**config.mk**
```make
export PLATFORM = ihp-sg13g2
export DESIGN_NAME = xor_arbiter
export DESIGN_NICKNAME = d
export VERILOG_FILES = /design/src/rtl/xor_arbiter.sv
export SDC_FILE = /design/constraint.sdc
export NUM_CORES = 1
export LEC_CHECK = 0
export ABC_CLOCK_PERIOD_IN_PS = 1900
export BUFFER_PORTS_ARGS = -buffer_cell sg13g2_buf_2
export CORE_MARGIN = 35
export CORE_UTILIZATION = 47
export CTS_CLUSTER_SIZE = 5
export DETAILED_ROUTE_END_ITERATION = 7
export PLACE_DENSITY = 0.94
export SYNTH_ARGS = -nofsm -noshare
export SYNTH_HDL_FRONTEND = slang
export SYNTH_SLANG_ARGS = --single-unit
```
**constraint.sdc**
```tcl
create_clock -name clk -period 1.9 [get_ports clk]
set_input_delay 0.38 -clock clk [delete_from_list [all_inputs] [get_ports clk]]
set_output_delay 0.38 -clock clk [all_outputs]
set_load 0.005 [all_outputs]
```
**src/rtl/xor_arbiter.sv**
```systemverilog
// Round-robin arbiter sharing one WIDTH-bit XOR datapath between NREQ requesters,
// with a single held output register. Optional grant counter: define XOR_ARBITER_STATS_EN.
module xor_arbiter #(
    parameter  int NREQ  = 4,
    parameter  int WIDTH = 16,
    localparam int IDW   = $clog2(NREQ)
) (
    input  logic                    clk,
    input  logic                    rst,
    input  logic [NREQ-1:0]         req,
    input  logic [NREQ*WIDTH-1:0]   a_in,
    input  logic [NREQ*WIDTH-1:0]   b_in,
    output logic [NREQ-1:0]         gnt,
    output logic [WIDTH-1:0]        y_out,
    output logic [IDW-1:0]          y_id,
    output logic                    y_valid,
    input  logic                    y_ready
`ifdef XOR_ARBITER_STATS_EN
    ,
    input  logic                    stats_clr,
    output logic [15:0]             grant_cnt
`endif
);

    localparam logic [0:0] ST_IDLE = 1'b0;
    localparam logic [0:0] ST_HOLD = 1'b1;

    logic [0:0]       state_r;
    logic [IDW-1:0]   rr_ptr_r;
    logic [WIDTH-1:0] y_out_r;
    logic [IDW-1:0]   y_id_r;
    logic [IDW-1:0]   win_idx_s;
    logic             win_found_s;
    logic [IDW:0]     cand_s;
    logic             free_s;
    logic             grant_s;

    // Pointer to the requester just after the winner, wrapping at NREQ-1.
    function automatic logic [IDW-1:0] next_ptr(input logic [IDW-1:0] idx);
        logic [IDW-1:0] nxt;
        if (idx == IDW'(NREQ - 1)) begin
            nxt = '0;
        end else begin
            nxt = idx + {{(IDW-1){1'b0}}, 1'b1};
        end
        return nxt;
    endfunction

    // Round-robin search: scan offsets high-to-low so the nearest set bit at/after rr_ptr wins.
    always_comb begin
        win_idx_s   = '0;
        win_found_s = 1'b0;
        cand_s      = '0;
        for (int k = NREQ - 1; k >= 0; k--) begin
            cand_s = {1'b0, rr_ptr_r} + (IDW+1)'(k);
            if (cand_s >= (IDW+1)'(NREQ)) begin
                cand_s = cand_s - (IDW+1)'(NREQ);
            end else begin
                cand_s = cand_s;
            end
            if (req[cand_s[IDW-1:0]]) begin
                win_idx_s   = cand_s[IDW-1:0];
                win_found_s = 1'b1;
            end else begin
                win_idx_s   = win_idx_s;
                win_found_s = win_found_s;
            end
        end
    end

    assign free_s  = (state_r == ST_IDLE) || y_ready;
    assign grant_s = free_s && win_found_s && !rst;

    // One-hot accept pulse for the winner.
    always_comb begin
        gnt = '0;
        if (grant_s) begin
            gnt[win_idx_s] = 1'b1;
        end else begin
            gnt = '0;
        end
    end

    // Output register, occupancy state and round-robin pointer.
    always_ff @(posedge clk) begin
        if (rst) begin
            state_r  <= ST_IDLE;
            rr_ptr_r <= '0;
            y_out_r  <= '0;
            y_id_r   <= '0;
        end else if (grant_s) begin
            state_r  <= ST_HOLD;
            rr_ptr_r <= next_ptr(win_idx_s);
            y_out_r  <= a_in[int'(win_idx_s)*WIDTH +: WIDTH] ^ b_in[int'(win_idx_s)*WIDTH +: WIDTH];
            y_id_r   <= win_idx_s;
        end else if ((state_r == ST_HOLD) && y_ready) begin
            state_r  <= ST_IDLE;
        end
    end

    assign y_out   = y_out_r;
    assign y_id    = y_id_r;
    assign y_valid = (state_r == ST_HOLD);

`ifdef XOR_ARBITER_STATS_EN
    logic [15:0] grant_cnt_r;

    // Saturating grant counter; clear wins over a same-cycle increment.
    always_ff @(posedge clk) begin
        if (rst) begin
            grant_cnt_r <= 16'h0000;
        end else if (stats_clr) begin
            grant_cnt_r <= 16'h0000;
        end else if (grant_s && (grant_cnt_r != 16'hFFFF)) begin
            grant_cnt_r <= grant_cnt_r + 16'h0001;
        end
    end

    assign grant_cnt = grant_cnt_r;
`endif

endmodule

```
**ihp-sg13g2_excerpts/config.mk**
```make
# From ihp-sg13g2/config.mk (excerpt)
# The design's config.mk overrides what is set with ?=.
export DONT_USE_CELLS += \
sg13g2_lgcp_1 \
sg13g2_sighold \
sg13g2_slgcp_1 \
sg13g2_dfrbp_2
export IO_PLACER_V ?= Metal2
export IO_PLACER_H ?= Metal3
export MIN_ROUTING_LAYER    ?= Metal2
export MAX_ROUTING_LAYER    ?= Metal5
```
**ihp-sg13g2_excerpts/tech.lef**
```lef
# From ihp-sg13g2/lef/sg13g2_tech.lef (excerpt)
LAYER Metal2
  TYPE ROUTING ;
  DIRECTION VERTICAL ;
  PITCH 0.48 ;
  WIDTH 0.20 ;
END Metal2
LAYER Metal3
  TYPE ROUTING ;
  DIRECTION HORIZONTAL ;
  PITCH 0.42 ;
  WIDTH 0.20 ;
END Metal3
LAYER Metal4
  TYPE ROUTING ;
  DIRECTION VERTICAL ;
  PITCH 0.48 ;
  WIDTH 0.20 ;
END Metal4
LAYER Metal5
  TYPE ROUTING ;
  DIRECTION HORIZONTAL ;
  PITCH 0.42 ;
  WIDTH 0.20 ;
END Metal5
# From ihp-sg13g2/lef/sg13g2_stdcell.lef (excerpt)
SITE CoreSite
  CLASS CORE ;
  SIZE 0.48 BY 3.78 ;
END CoreSite
```
**ihp-sg13g2_excerpts/setRC.tcl**
```tcl
# From ihp-sg13g2/setRC.tcl (excerpt)
# Resistance in kohm and capacitance in pF, per um of wire. Final timing uses extracted values instead.
set_layer_rc -layer Metal2 -resistance 2.53519E-03 -capacitance 1.69121E-04
set_layer_rc -layer Metal3 -resistance 1.54329E-03 -capacitance 1.82832E-04
set_layer_rc -layer Metal4 -resistance 6.31424E-04 -capacitance 1.66454E-04
set_layer_rc -layer Metal5 -resistance 6.84051E-04 -capacitance 8.57431E-05
set_wire_rc -signal -resistance 2.07259E-03 -capacitance 1.73072E-04
set_wire_rc -clock -resistance 2.48603E-03 -capacitance 1.44812E-04
```
**ihp-sg13g2_excerpts/cells.lib**
```liberty
/* An excerpt, not the whole library; the values are those that the flow read. Cells: for some kinds
   of gate, the type with the most instances after synthesis (run 1). Some cells of the worst setup
   path after synthesis (run 1) are included. Delay tables are given for some arcs of that path, cut
   to the rows and columns near its slews and loads. Of an arc's conditions, only those that set its
   delay on the path are kept. Everything else is left out. */
/* ihp-sg13g2/lib/sg13g2_stdcell_typ_1p20V_25C.lib */
library (sg13g2_stdcell_typ_1p20V_25C) {
  delay_model : table_lookup;
  capacitive_load_unit (1,pf);
  leakage_power_unit : "1pW";
  time_unit : "1ns";
  voltage_unit : "1V";
  input_threshold_pct_fall : 50;
  input_threshold_pct_rise : 50;
  nom_temperature : 25;
  nom_voltage : 1.2;
  output_threshold_pct_fall : 50;
  output_threshold_pct_rise : 50;
  slew_lower_threshold_pct_fall : 20;
  slew_lower_threshold_pct_rise : 20;
  slew_upper_threshold_pct_fall : 80;
  slew_upper_threshold_pct_rise : 80;
  operating_conditions (sg13g2_stdcell_typ_1p20V_25C) {
    process : 1;
    temperature : 25;
    voltage : 1.2;
  }
  lu_table_template (TIMING_DELAY_7x7ds1) {
    variable_1 : input_net_transition;
    variable_2 : total_output_net_capacitance;
  }
  cell (sg13g2_a21o_1) {
    area : 12.7008;
    pin (X) {
      direction : "output";
      function : "((A1*A2)+B1)";
      max_capacitance : 0.3;
      timing () {
        related_pin : "A2";
        timing_sense : positive_unate;
        timing_type : combinational;
        when : "!B1";
        cell_fall (TIMING_DELAY_7x7ds1) {
          index_1 ("0.0186, 0.0966");
          index_2 ("0.001, 0.0234");
          values ( \
            "0.100553, 0.165033", \
            "0.131804, 0.196942" \
          );
        }
      }
    }
    pin (A1) {
      direction : "input";
      capacitance : 0.00271758;
      rise_capacitance : 0.00270998;
      fall_capacitance : 0.00272519;
    }
    pin (A2) {
      direction : "input";
      capacitance : 0.00280734;
      rise_capacitance : 0.00285139;
      fall_capacitance : 0.00276328;
    }
    pin (B1) {
      direction : "input";
      capacitance : 0.00263163;
      rise_capacitance : 0.00269596;
      fall_capacitance : 0.00256731;
    }
  }
  cell (sg13g2_buf_2) {
    area : 9.072;
    pin (X) {
      direction : "output";
      function : "A";
      max_capacitance : 0.6;
      timing () {
        related_pin : "A";
        timing_sense : positive_unate;
        timing_type : combinational;
        cell_rise (TIMING_DELAY_7x7ds1) {
          index_1 ("0.0186, 0.0966");
          index_2 ("0.001, 0.0468, 0.078");
          values ( \
            "0.0560683, 0.126202, 0.169967", \
            "0.0935084, 0.164723, 0.20844" \
          );
        }
      }
    }
    pin (A) {
      direction : "input";
      capacitance : 0.00261926;
      rise_capacitance : 0.002663;
      fall_capacitance : 0.00257552;
    }
  }
  cell (sg13g2_buf_4) {
    area : 14.5152;
    pin (X) {
      direction : "output";
      function : "A";
      max_capacitance : 1.2;
      timing () {
        related_pin : "A";
        timing_sense : positive_unate;
        timing_type : combinational;
        cell_rise (TIMING_DELAY_7x7ds1) {
          index_1 ("0.0186, 0.0966");
          index_2 ("0.001, 0.0936, 0.156");
          values ( \
            "0.0708627, 0.146472, 0.190494", \
            "0.112562, 0.189354, 0.233147" \
          );
        }
      }
    }
    pin (A) {
      direction : "input";
      capacitance : 0.00370215;
      rise_capacitance : 0.0038592;
      fall_capacitance : 0.00354511;
    }
  }
  cell (sg13g2_dfrbpq_1) {
    area : 48.9888;
    cell_leakage_power : 510.516;
    pin (Q) {
      direction : "output";
      function : "IQ";
      max_capacitance : 0.3;
    }
    pin (CLK) {
      direction : "input";
      capacitance : 0.00276968;
      rise_capacitance : 0.00296935;
      fall_capacitance : 0.00253673;
    }
    pin (D) {
      direction : "input";
      capacitance : 0.00141962;
      rise_capacitance : 0.00140953;
      fall_capacitance : 0.00142972;
    }
    pin (RESET_B) {
      direction : "input";
      capacitance : 0.00508666;
      rise_capacitance : 0.00509659;
      fall_capacitance : 0.00507838;
    }
    ff (IQ,IQN) {
      clear : "RESET_B'";
      clocked_on : "CLK";
      next_state : "D";
    }
  }
  cell (sg13g2_nand2b_1) {
    area : 9.072;
    pin (Y) {
      direction : "output";
      function : "!(!A_N*B)";
      max_capacitance : 0.3;
      timing () {
        related_pin : "B";
        timing_sense : negative_unate;
        timing_type : combinational;
        cell_fall (TIMING_DELAY_7x7ds1) {
          index_1 ("0.0186, 0.0966");
          index_2 ("0.001, 0.0234");
          values ( \
            "0.0378554, 0.132506", \
            "0.0611691, 0.167966" \
          );
        }
      }
    }
    pin (A_N) {
      direction : "input";
      capacitance : 0.00224218;
      rise_capacitance : 0.0022721;
      fall_capacitance : 0.00221226;
    }
    pin (B) {
      direction : "input";
      capacitance : 0.00302537;
      rise_capacitance : 0.00314371;
      fall_capacitance : 0.00290704;
    }
  }
  cell (sg13g2_nand3_1) {
    area : 9.072;
    pin (Y) {
      direction : "output";
      function : "!(A*B*C)";
      max_capacitance : 0.3;
      timing () {
        related_pin : "C";
        timing_sense : negative_unate;
        timing_type : combinational;
        cell_rise (TIMING_DELAY_7x7ds1) {
          index_1 ("0.0186, 0.0966");
          index_2 ("0.001, 0.0234");
          values ( \
            "0.0313866, 0.0958941", \
            "0.0617536, 0.139592" \
          );
        }
      }
    }
    pin (A) {
      direction : "input";
      capacitance : 0.00287977;
      rise_capacitance : 0.00291574;
      fall_capacitance : 0.0028438;
    }
    pin (B) {
      direction : "input";
      capacitance : 0.00300949;
      rise_capacitance : 0.00311491;
      fall_capacitance : 0.00290407;
    }
    pin (C) {
      direction : "input";
      capacitance : 0.00297917;
      rise_capacitance : 0.00310025;
      fall_capacitance : 0.00285809;
    }
  }
  cell (sg13g2_nor2_1) {
    area : 7.2576;
    pin (Y) {
      direction : "output";
      function : "!(A+B)";
      max_capacitance : 0.3;
      timing () {
        related_pin : "B";
        timing_sense : negative_unate;
        timing_type : combinational;
        cell_rise (TIMING_DELAY_7x7ds1) {
          index_1 ("0.0186, 0.0966");
          index_2 ("0.001, 0.0234");
          values ( \
            "0.0354437, 0.167884", \
            "0.0583183, 0.203188" \
          );
        }
      }
    }
    pin (A) {
      direction : "input";
      capacitance : 0.00304068;
      rise_capacitance : 0.00301218;
      fall_capacitance : 0.00306918;
    }
    pin (B) {
      direction : "input";
      capacitance : 0.00291906;
      rise_capacitance : 0.00299277;
      fall_capacitance : 0.00284534;
    }
  }
  cell (sg13g2_o21ai_1) {
    area : 9.072;
    cell_leakage_power : 126.64;
    pin (Y) {
      direction : "output";
      function : "!((A1+A2)*B1)";
      max_capacitance : 0.3;
    }
    pin (A1) {
      direction : "input";
      capacitance : 0.00337155;
      rise_capacitance : 0.00346418;
      fall_capacitance : 0.00327892;
    }
    pin (A2) {
      direction : "input";
      capacitance : 0.0033406;
      rise_capacitance : 0.00352754;
      fall_capacitance : 0.00315366;
    }
    pin (B1) {
      direction : "input";
      capacitance : 0.00320963;
      rise_capacitance : 0.00329962;
      fall_capacitance : 0.00311964;
    }
  }
  cell (sg13g2_xor2_1) {
    area : 14.5152;
    cell_leakage_power : 184.817;
    pin (X) {
      direction : "output";
      function : "(A^B)";
      max_capacitance : 0.3;
    }
    pin (A) {
      direction : "input";
      capacitance : 0.00574527;
      rise_capacitance : 0.00581365;
      fall_capacitance : 0.00567688;
    }
    pin (B) {
      direction : "input";
      capacitance : 0.00513561;
      rise_capacitance : 0.00521677;
      fall_capacitance : 0.00505445;
    }
  }
}
```
* Use of the excerpt's cells after synthesis (run 1)
** Cells by type
- xor2_1 :: number 64, area of all instances 929.0 µm²
- o21ai_1 :: number 36, area of all instances 326.6 µm²
- dfrbpq_1 :: number 21, area of all instances 1028.8 µm²
- nor2_1 :: number 20, area of all instances 145.2 µm²
- buf_4 :: number 4, area of all instances 58.1 µm²
- a21o_1 :: number 3, area of all instances 38.1 µm²
- buf_2 :: number 3, area of all instances 27.2 µm²
- nand2b_1 :: number 3, area of all instances 27.2 µm²
- nand3_1 :: number 1, area of all instances 9.1 µm²
- other types (16) :: number 60, area of all instances 803.2 µm²
- all cells :: number 215, area of all instances 3392.3 µm²

* Cell delays on the worst setup path before layout (run 1)
OpenSTA, ideal clock, no wires.
** Start of the path
- Path type :: input to output
- Arrival at the input port :: 0.3800 ns
** Arc by arc
- nand2b_1 :: pins B to Y, transitions rise to fall, input slew 0.0000 ns, fanout 1, load 0.0028 pF, cell delay 0.0395 ns, arrival at the output 0.4195 ns
- a21o_1 :: pins A2 to X, transitions fall to fall, input slew 0.0332 ns, fanout 2, load 0.0053 pF, cell delay 0.1189 ns, arrival at the output 0.5384 ns
- nand3_1 :: pins C to Y, transitions fall to rise, input slew 0.0344 ns, fanout 1, load 0.0039 pF, cell delay 0.0461 ns, arrival at the output 0.5845 ns
- buf_4 :: pins A to X, transitions rise to rise, input slew 0.0409 ns, fanout 7, load 0.0332 pF, cell delay 0.1092 ns, arrival at the output 0.6937 ns
- buf_4 :: pins A to X, transitions rise to rise, input slew 0.0504 ns, fanout 10, load 0.0371 pF, cell delay 0.1175 ns, arrival at the output 0.8112 ns
- buf_2 :: pins A to X, transitions rise to rise, input slew 0.0544 ns, fanout 10, load 0.0341 pF, cell delay 0.1243 ns, arrival at the output 0.9355 ns
- nand2_1 :: pins A to Y, transitions rise to fall, input slew 0.0800 ns, fanout 2, load 0.0057 pF, cell delay 0.0709 ns, arrival at the output 1.0064 ns
- nor2_1 :: pins B to Y, transitions fall to rise, input slew 0.0579 ns, fanout 1, load 0.0050 pF, cell delay 0.0717 ns, arrival at the output 1.0781 ns
** At the end point
- Data arrival time :: 1.0781 ns
- Required time :: 1.5200 ns
- Setup slack :: 0.4419 ns

==> metrics, run 1 <==
outcome=completed; Clock Power Share=roughly 15%; Logic pwr share=between 30% and 40%; pins over their fanout limit=0; RSZ-0062 raised after global routing=false; worst IR drop on VDD=2.16 mV; Yosys reg bits=21; WHS Path Cells=2; share of layout cells above drive strength 1=approximately two fifths; Synth Cell Area=3390 um^2; post-synth cell types=25; hpwl dp=11900 um; vias in the first global route=~2100; Reg clk slew, reported paths=40 ps; post-CTS sizing=0; Ant. Diodes=0; endpoints failing setup=0; CTS Sinks=21; area leader, netlist=dfrbpq_1; largest net degree at the start of global routing=9; DRC=0; Reg power frac=between 50% and 60%; RePlAce Congestion=between 0.5 and 0.6; cts hold-fix bufs=0; DIE AREA=24000 um^2; arrival time worst endpoint=approximately 1200 ps; initial antenna violation count=0; Max stage delay on crit path=270 ps; Top FF cell, synth=dfrbpq_1; switch share=between 20% and 30%; top post-synthesis cells by area=dfrbpq_1, xor2_1, o21ai_1; Well Taps=0; Final Cycle Share=82.2%; reg2reg setup slack=520 ps; DR pass1 iterations=4; Cell Rows=21; net count reported at finish=roughly 540; CP bufs+invs=2; Setup Crit Path Kind=in2out; IO Port Bufs=~160; Leak Pwr=140 nW; Syn Inst Count=215; Placeable Area=about 6700 um^2; Pwr per Cell Area=271 nW/um^2; cell internal pwr=approximately 0.0010 W; die height=between 150 and 200 um; worst-case clock buffer depth=2; GRT Overall Usage=6.88%; CP Depth=6; CP Max Fanout=7; setup TNS after final layout=0 ps; max_cap viols=0; HP Class=reg2reg; Vias=2040; syn_area_per_cell=15.8 um^2; CP cell instances=buf_2, a21o_1, a21oi_1, o21ai_1, nor2b_1, buf_2; Initial Util=between 50% and 60%; Die X-Extent=155 um; fmax=640 MHz; CTS Root Buffer Type=buf_4; first-pass GRT wire length=roughly 17000 um; grt ovf=0; Worst setup SP type=primary input; CP required=approximately 1500 ps; Commonest cells post-synth=xor2_1, o21ai_1, dfrbpq_1; CTS H-tree depth=2; Hold Fails Final Rpt=0; Initial DRC Count=160; Finished Cell Area=4990 um^2; setup bufs post-CTS=0; I/O Pins=between 150 and 200; Final ANT Viol Nets=0; share of the synthesized area in the top cell type=30.3%; sequential fraction of the synthesis area=between 30% and 40%; drt wl/cell=approximately 32 um; Reg2Reg Depth=7; CP Capture Type=output port; Final min period=1560 ps; Worst-Skew Late Latency=190 ps; slowest CP cell=o21ai_1; delay-heaviest family, CP=compound AO/OA/AOI/OAI gates; worst slew pin tran=306 ps; Max Slew Vio Count=0; CTS tree=done; most frequent cell after synthesis=xor2_1; post-placement cell area=4900 um^2; DRT Wirelength=13100 um; vias per cell=5.04; switching power=0.000327 W; max_slew headroom=87.8%; Area Overhead vs Synth=47.1%; worst clock skew=roughly 1.5 ps; Synth Warn #=1; most used cell along the critical path=buf_2; CTS buffer count=5
-- kinds of logic after synthesis --
group                  synth area share [%]
AND/OR/NAND/NOR                        9.95
buffers and inverters                  5.94
flip-flops                             30.3
XOR/XNOR                               27.8
multiplexers                           9.09
other                                 0.214
AO/OA/AOI/OAI                          16.7
-- cells in the final DEF, fill, tap and decap left out, drive strengths merged, types with 3 or more instances in the layout --
cell and count:
buf 178, nor2 22, o21ai 36, a21o 3, nand2b 3, a21oi 3, xor2 64, tiehi 21
and2 3, nor2b 5, inv 6, a22oi 16, dfrbpq 21, mux2 17
-- registers in the layout, indices dropped and copies added (netlist names) --
| register | flops |
|---|---|
| rr_ptr_r | 2 |
| y_id | 2 |
| y_valid | 1 |
| y_out | 16 |
-- through the flow --
step	std cells	utilization [%]	worst slack, ps	hold WS (ps)	power, W
finish	405	74.4	338	317	0.00135
global route	405	74.4	212	321	0.00141
CTS	405	74.4	344	323	0.00136
detailed placement	397	73.1	320	310	0.00116
global placement	397	73.1	367	299	0.00114
floorplan	235	-	442	297	0.000952
-- power groups by stage --
stage	registers, W	clock network, W	logic, W
CTS	0.000711	0.000208	0.000441
global route	0.000714	0.000223	0.000476
finish	0.000711	0.000205	0.000439
detailed placement	0.000718	0	0.000440
global placement	0.000714	0	0.000425
floorplan	0.000715	0	0.000237
-- area by class of cell --
type                            count  area, um^2
Multi-Input combinational cell    179        2160
Clock inverter                      3        16.3
Timing Repair Buffer              173        1550
Inverter                            3        16.3
Sequential cell                    21        1030
Tie cell                           21         152
Clock buffer                        5        72.6
Fill cell                         337        1710
-- worst min-delay path, delay by kind of cell, from the launching register on --
kind            cells  cell delay [ps]
compound gates      1               60
simple gates        1               50
flops               1              180
-- metal layers --
metal / wire, um / vias to the layer above / part of all wire, % / GRT usage [%]
Metal4: 296 / 0 / 2.3 / 0
Metal3: 5140 / 59 / 39 / 9.92
Metal5: 0 / - / 0 / 0
Metal1: - / 1107 / - / -
Metal2: 7640 / 874 / 58 / 18.5
-- path summary, 6_finish.rpt --
kind / from / end
min: y_valid / y_valid
max reg2reg: rr_ptr_r[1] / y_out[4]
max: req[0] / gnt[0]
min reg2reg: y_valid / y_valid
No activity file was read; power rests on OpenSTA's default activity.
==> run 2: changes to the inputs <==
==> config.mk (replaced) <==
export PLATFORM = ihp-sg13g2
export DESIGN_NAME = xor_arbiter
export DESIGN_NICKNAME = d
export VERILOG_FILES = /design/src/rtl/xor_arbiter.sv
export SDC_FILE = /design/constraint.sdc
export NUM_CORES = 1
export LEC_CHECK = 0
export ABC_CLOCK_PERIOD_IN_PS = 1450
export BUFFER_PORTS_ARGS = -buffer_cell sg13g2_buf_2
export CORE_MARGIN = 35
export CORE_UTILIZATION = 44
export CTS_CLUSTER_SIZE = 5
export DETAILED_ROUTE_END_ITERATION = 7
export PLACE_DENSITY = 0.89
export SYNTH_ARGS = -nofsm -noshare
export SYNTH_HDL_FRONTEND = slang
export SYNTH_SLANG_ARGS = --single-unit
==> constraint.sdc (replaced) <==
create_clock -name clk -period 1.45 [get_ports clk]
set_input_delay 0.29 -clock clk [delete_from_list [all_inputs] [get_ports clk]]
set_output_delay 0.29 -clock clk [all_outputs]
set_load 0.005 [all_outputs]
==> metrics, run 2 (synthesis results as in run 1) <==
outcome=completed (unchanged); number of flip-flops in the largest register=16 (unchanged); worst-case clock buffer depth=2 (unchanged); slowest CP cell=dfrbpq_2 (was o21ai_1); FF+latch area=1030 um^2 (about the same); CP cell instances=mux2_1, nand2b_1, and3_2, and2_2, nor2b_1, buf_2 (was buf_2, a21o_1, a21oi_1, o21ai_1, nor2b_1, buf_2); first-pass GRT wire length=17100 um (was 17300 um); most common cell after layout, fill and taps aside=buf_2 (unchanged); Initial Util=46.7% (was 50.6%); CTS Root Buffer Type=buf_4 (unchanged); DR pass1 iterations=4 (unchanged); Logic pwr share=32.8% (was 32.4%); Placeable Area=7260 um^2 (was 6710 um^2); vias per cell=4.85 (was 5.04); IO Port Bufs=157 (unchanged); CTS Sinks=21 (unchanged); pins over their fanout limit=0 (unchanged); delay-heaviest family, CP=simple AND/OR/NAND/NOR gates (was compound AO/OA/AOI/OAI gates); endpoints failing setup=0 (unchanged); switching power=0.000431 W (was 0.000327 W); Ant. Diodes=0 (unchanged); Cell Rows=22 (was 21); drt wl/cell=31.3 um (was 32.3 um); CTS tree=done (unchanged); DIE AREA=24900 um^2 (was 24000 um^2); Well Taps=0 (unchanged); Die X-Extent=158 um (was 155 um); net count reported at finish=545 (was 539); area of the multi-input gates=2160 um^2 (about the same); filler cell count=376 (was 337); Clock Power Share=15.1% (about the same); die height=158 um (was 155 um); setup TNS after final layout=0 ps (unchanged); Worst-Skew Late Latency=190 ps (about the same); grt ovf=0 (unchanged); RSZ-0062 raised after global routing=false (unchanged); HP Class=in2reg (was reg2reg); CTS buffer count=5 (unchanged); Setup Crit Path Kind=reg2out (was in2out); Reg power frac=52.1% (was 52.5%); CP bufs+invs=1 (was 2); hpwl dp=11600 um (was 11900 um); CP Capture Type=output port (unchanged); GRT Overall Usage=6.64% (was 6.88%); Reg clk slew, reported paths=40 ps (about the same); CP required=1160 ps (was 1520 ps); Leak Pwr=172 nW (was 140 nW); fmax=approximately 740 MHz; Final Cycle Share=93.7%; routed wl Metal3=5030 um (was 5140 um); Max stage delay on crit path=220 ps (was 270 ps); CTS H-tree depth=2 (unchanged); wire length on Metal2=7610 um (was 7640 um); Area Overhead vs Synth=48.8% (was 47.1%); commonest non-fill, non-tap cells in the layout=buf_2, xor2_1, o21ai_1, tiehi (was buf_2, xor2_1, o21ai_1, dfrbpq_1, tiehi); Final ANT Viol Nets=0 (unchanged); reg2reg setup slack=140 ps (was 520 ps); CP Max Fanout=5 (was 7); DRT Wirelength=12900 um (was 13100 um); final core occ=69.5% (was 74.4%); Worst setup SP type=register (was primary input); worst clock skew=1.47 ps (was 1.50 ps); vias in the first global route=2156 (was 2062); worst IR drop on VDD=5.79 mV (was 2.16 mV); Hold Fails Final Rpt=0 (unchanged); Max Slew Vio Count=0 (unchanged); Pwr per Cell Area=354 nW/um^2 (was 271 nW/um^2); cts hold-fix bufs=0 (unchanged); Vias=1995 (was 2040); Final min period=1360 ps; switch share=24.1% (about the same); initial antenna violation count=0 (unchanged); max_cap viols=0 (unchanged); arrival time worst endpoint=1070 ps (was 1180 ps); share of layout cells above drive strength 1=42.6% (was 41.2%); largest net degree at the start of global routing=9 (unchanged); worst slew pin tran=181 ps (was 306 ps); Metal4 WL post-DR=246 um (was 296 um); cell internal pwr=0.00136 W (was 0.00103 W); RePlAce Congestion=0.594 (was 0.599); I/O Pins=158 (unchanged); Initial DRC Count=102 (was 160); max_slew headroom=92.8% (was 87.8%); DRC=0 (unchanged)
run 2: cell count changes in the layout (fill, tap and decap cells not counted):
cell | previous run | this run
and2_2 | 0 | 1
buf_1 | 14 | 15
and2_1 | 3 | 2
dfrbpq_1 | 21 | 20
buf_2 | 158 | 163
and3_1 | 1 | 0
dfrbpq_2 | 0 | 1
and3_2 | 0 | 1
run 2: timing repair:
item,CTS,global route
pin swaps,1,1
gates resized for setup,1,2
setup buffers,1,3
endpoints found under the setup margin,3,2
run 2: per-layer routing:
metal | track usage (%) | up-vias | part of all wire [%]
Metal5 | 0 | - | 0
Metal4 | 0.290 | 0 | 1.9
Metal3 | 9.74 | 24 | 39
Metal2 | 17.4 | 850 | 59
Metal1 | - | 1121 | -
run 2: per-stage QoR:
| step | std cells | hold slack (ps) | total power [W] | setup slack, ps | instance area, um^2 |
|---|---|---|---|---|---|
| finish | 411 | 247 | 0.00179 | 91.9 | 5050 |
| global route | 411 | 246 | 0.00187 | 26.8 | 5050 |
| CTS | 408 | 238 | 0.00179 | 10.8 | 5020 |
| detailed placement | 399 | 314 | 0.00152 | 33.1 | 4930 |
| global placement | 399 | 301 | 0.00150 | 75.8 | 4930 |
| floorplan | 235 | 297 | 0.00125 | 172 | 3540 |
run 2: power by group through the flow:
| stage | registers [W] | logic (W) | clock network [W] |
|---|---|---|---|
| 2_1_floorplan | 0.000936 | 0.000311 | 0 |
| 3_3_place_gp | 0.000936 | 0.000566 | 0 |
| 3_5_place_dp | 0.000940 | 0.000579 | 0 |
| 4_1_cts | 0.000932 | 0.000582 | 0.000276 |
| 5_1_grt | 0.000936 | 0.000640 | 0.000297 |
| 6_report | 0.000931 | 0.000587 | 0.000270 |
run 2: worst paths after layout:
kind / to / cells past startpoint / startpoint
max reg2reg: y_out[15] / 10 / rr_ptr_r[1]
max: gnt[3] / 6 / rr_ptr_r[1]
min: y_valid / 2 / rst
min reg2reg: y_valid / 2 / y_valid
run 2: worst register-to-register path, stage by stage, from the launching register on:
cell      delay [ps]
dfrbpq_2         220
buf_1             90
buf_1             70
inv_1             30
o21ai_1           40
o21ai_1          110
buf_1            120
nor2b_1          100
buf_1            210
o21ai_1           80
o21ai_1          100
run 2: final cells by class:
| cell class | count | area share [%] |
|---|---|---|
| Sequential cell | 21 | 20.4 |
| Clock buffer | 5 | 1.44 |
| Tie cell | 21 | 3.02 |
| Timing Repair Buffer | 179 | 31.7 |
| Clock inverter | 3 | 0.324 |
| Inverter | 3 | 0.324 |
| Multi-Input combinational cell | 179 | 42.7 |
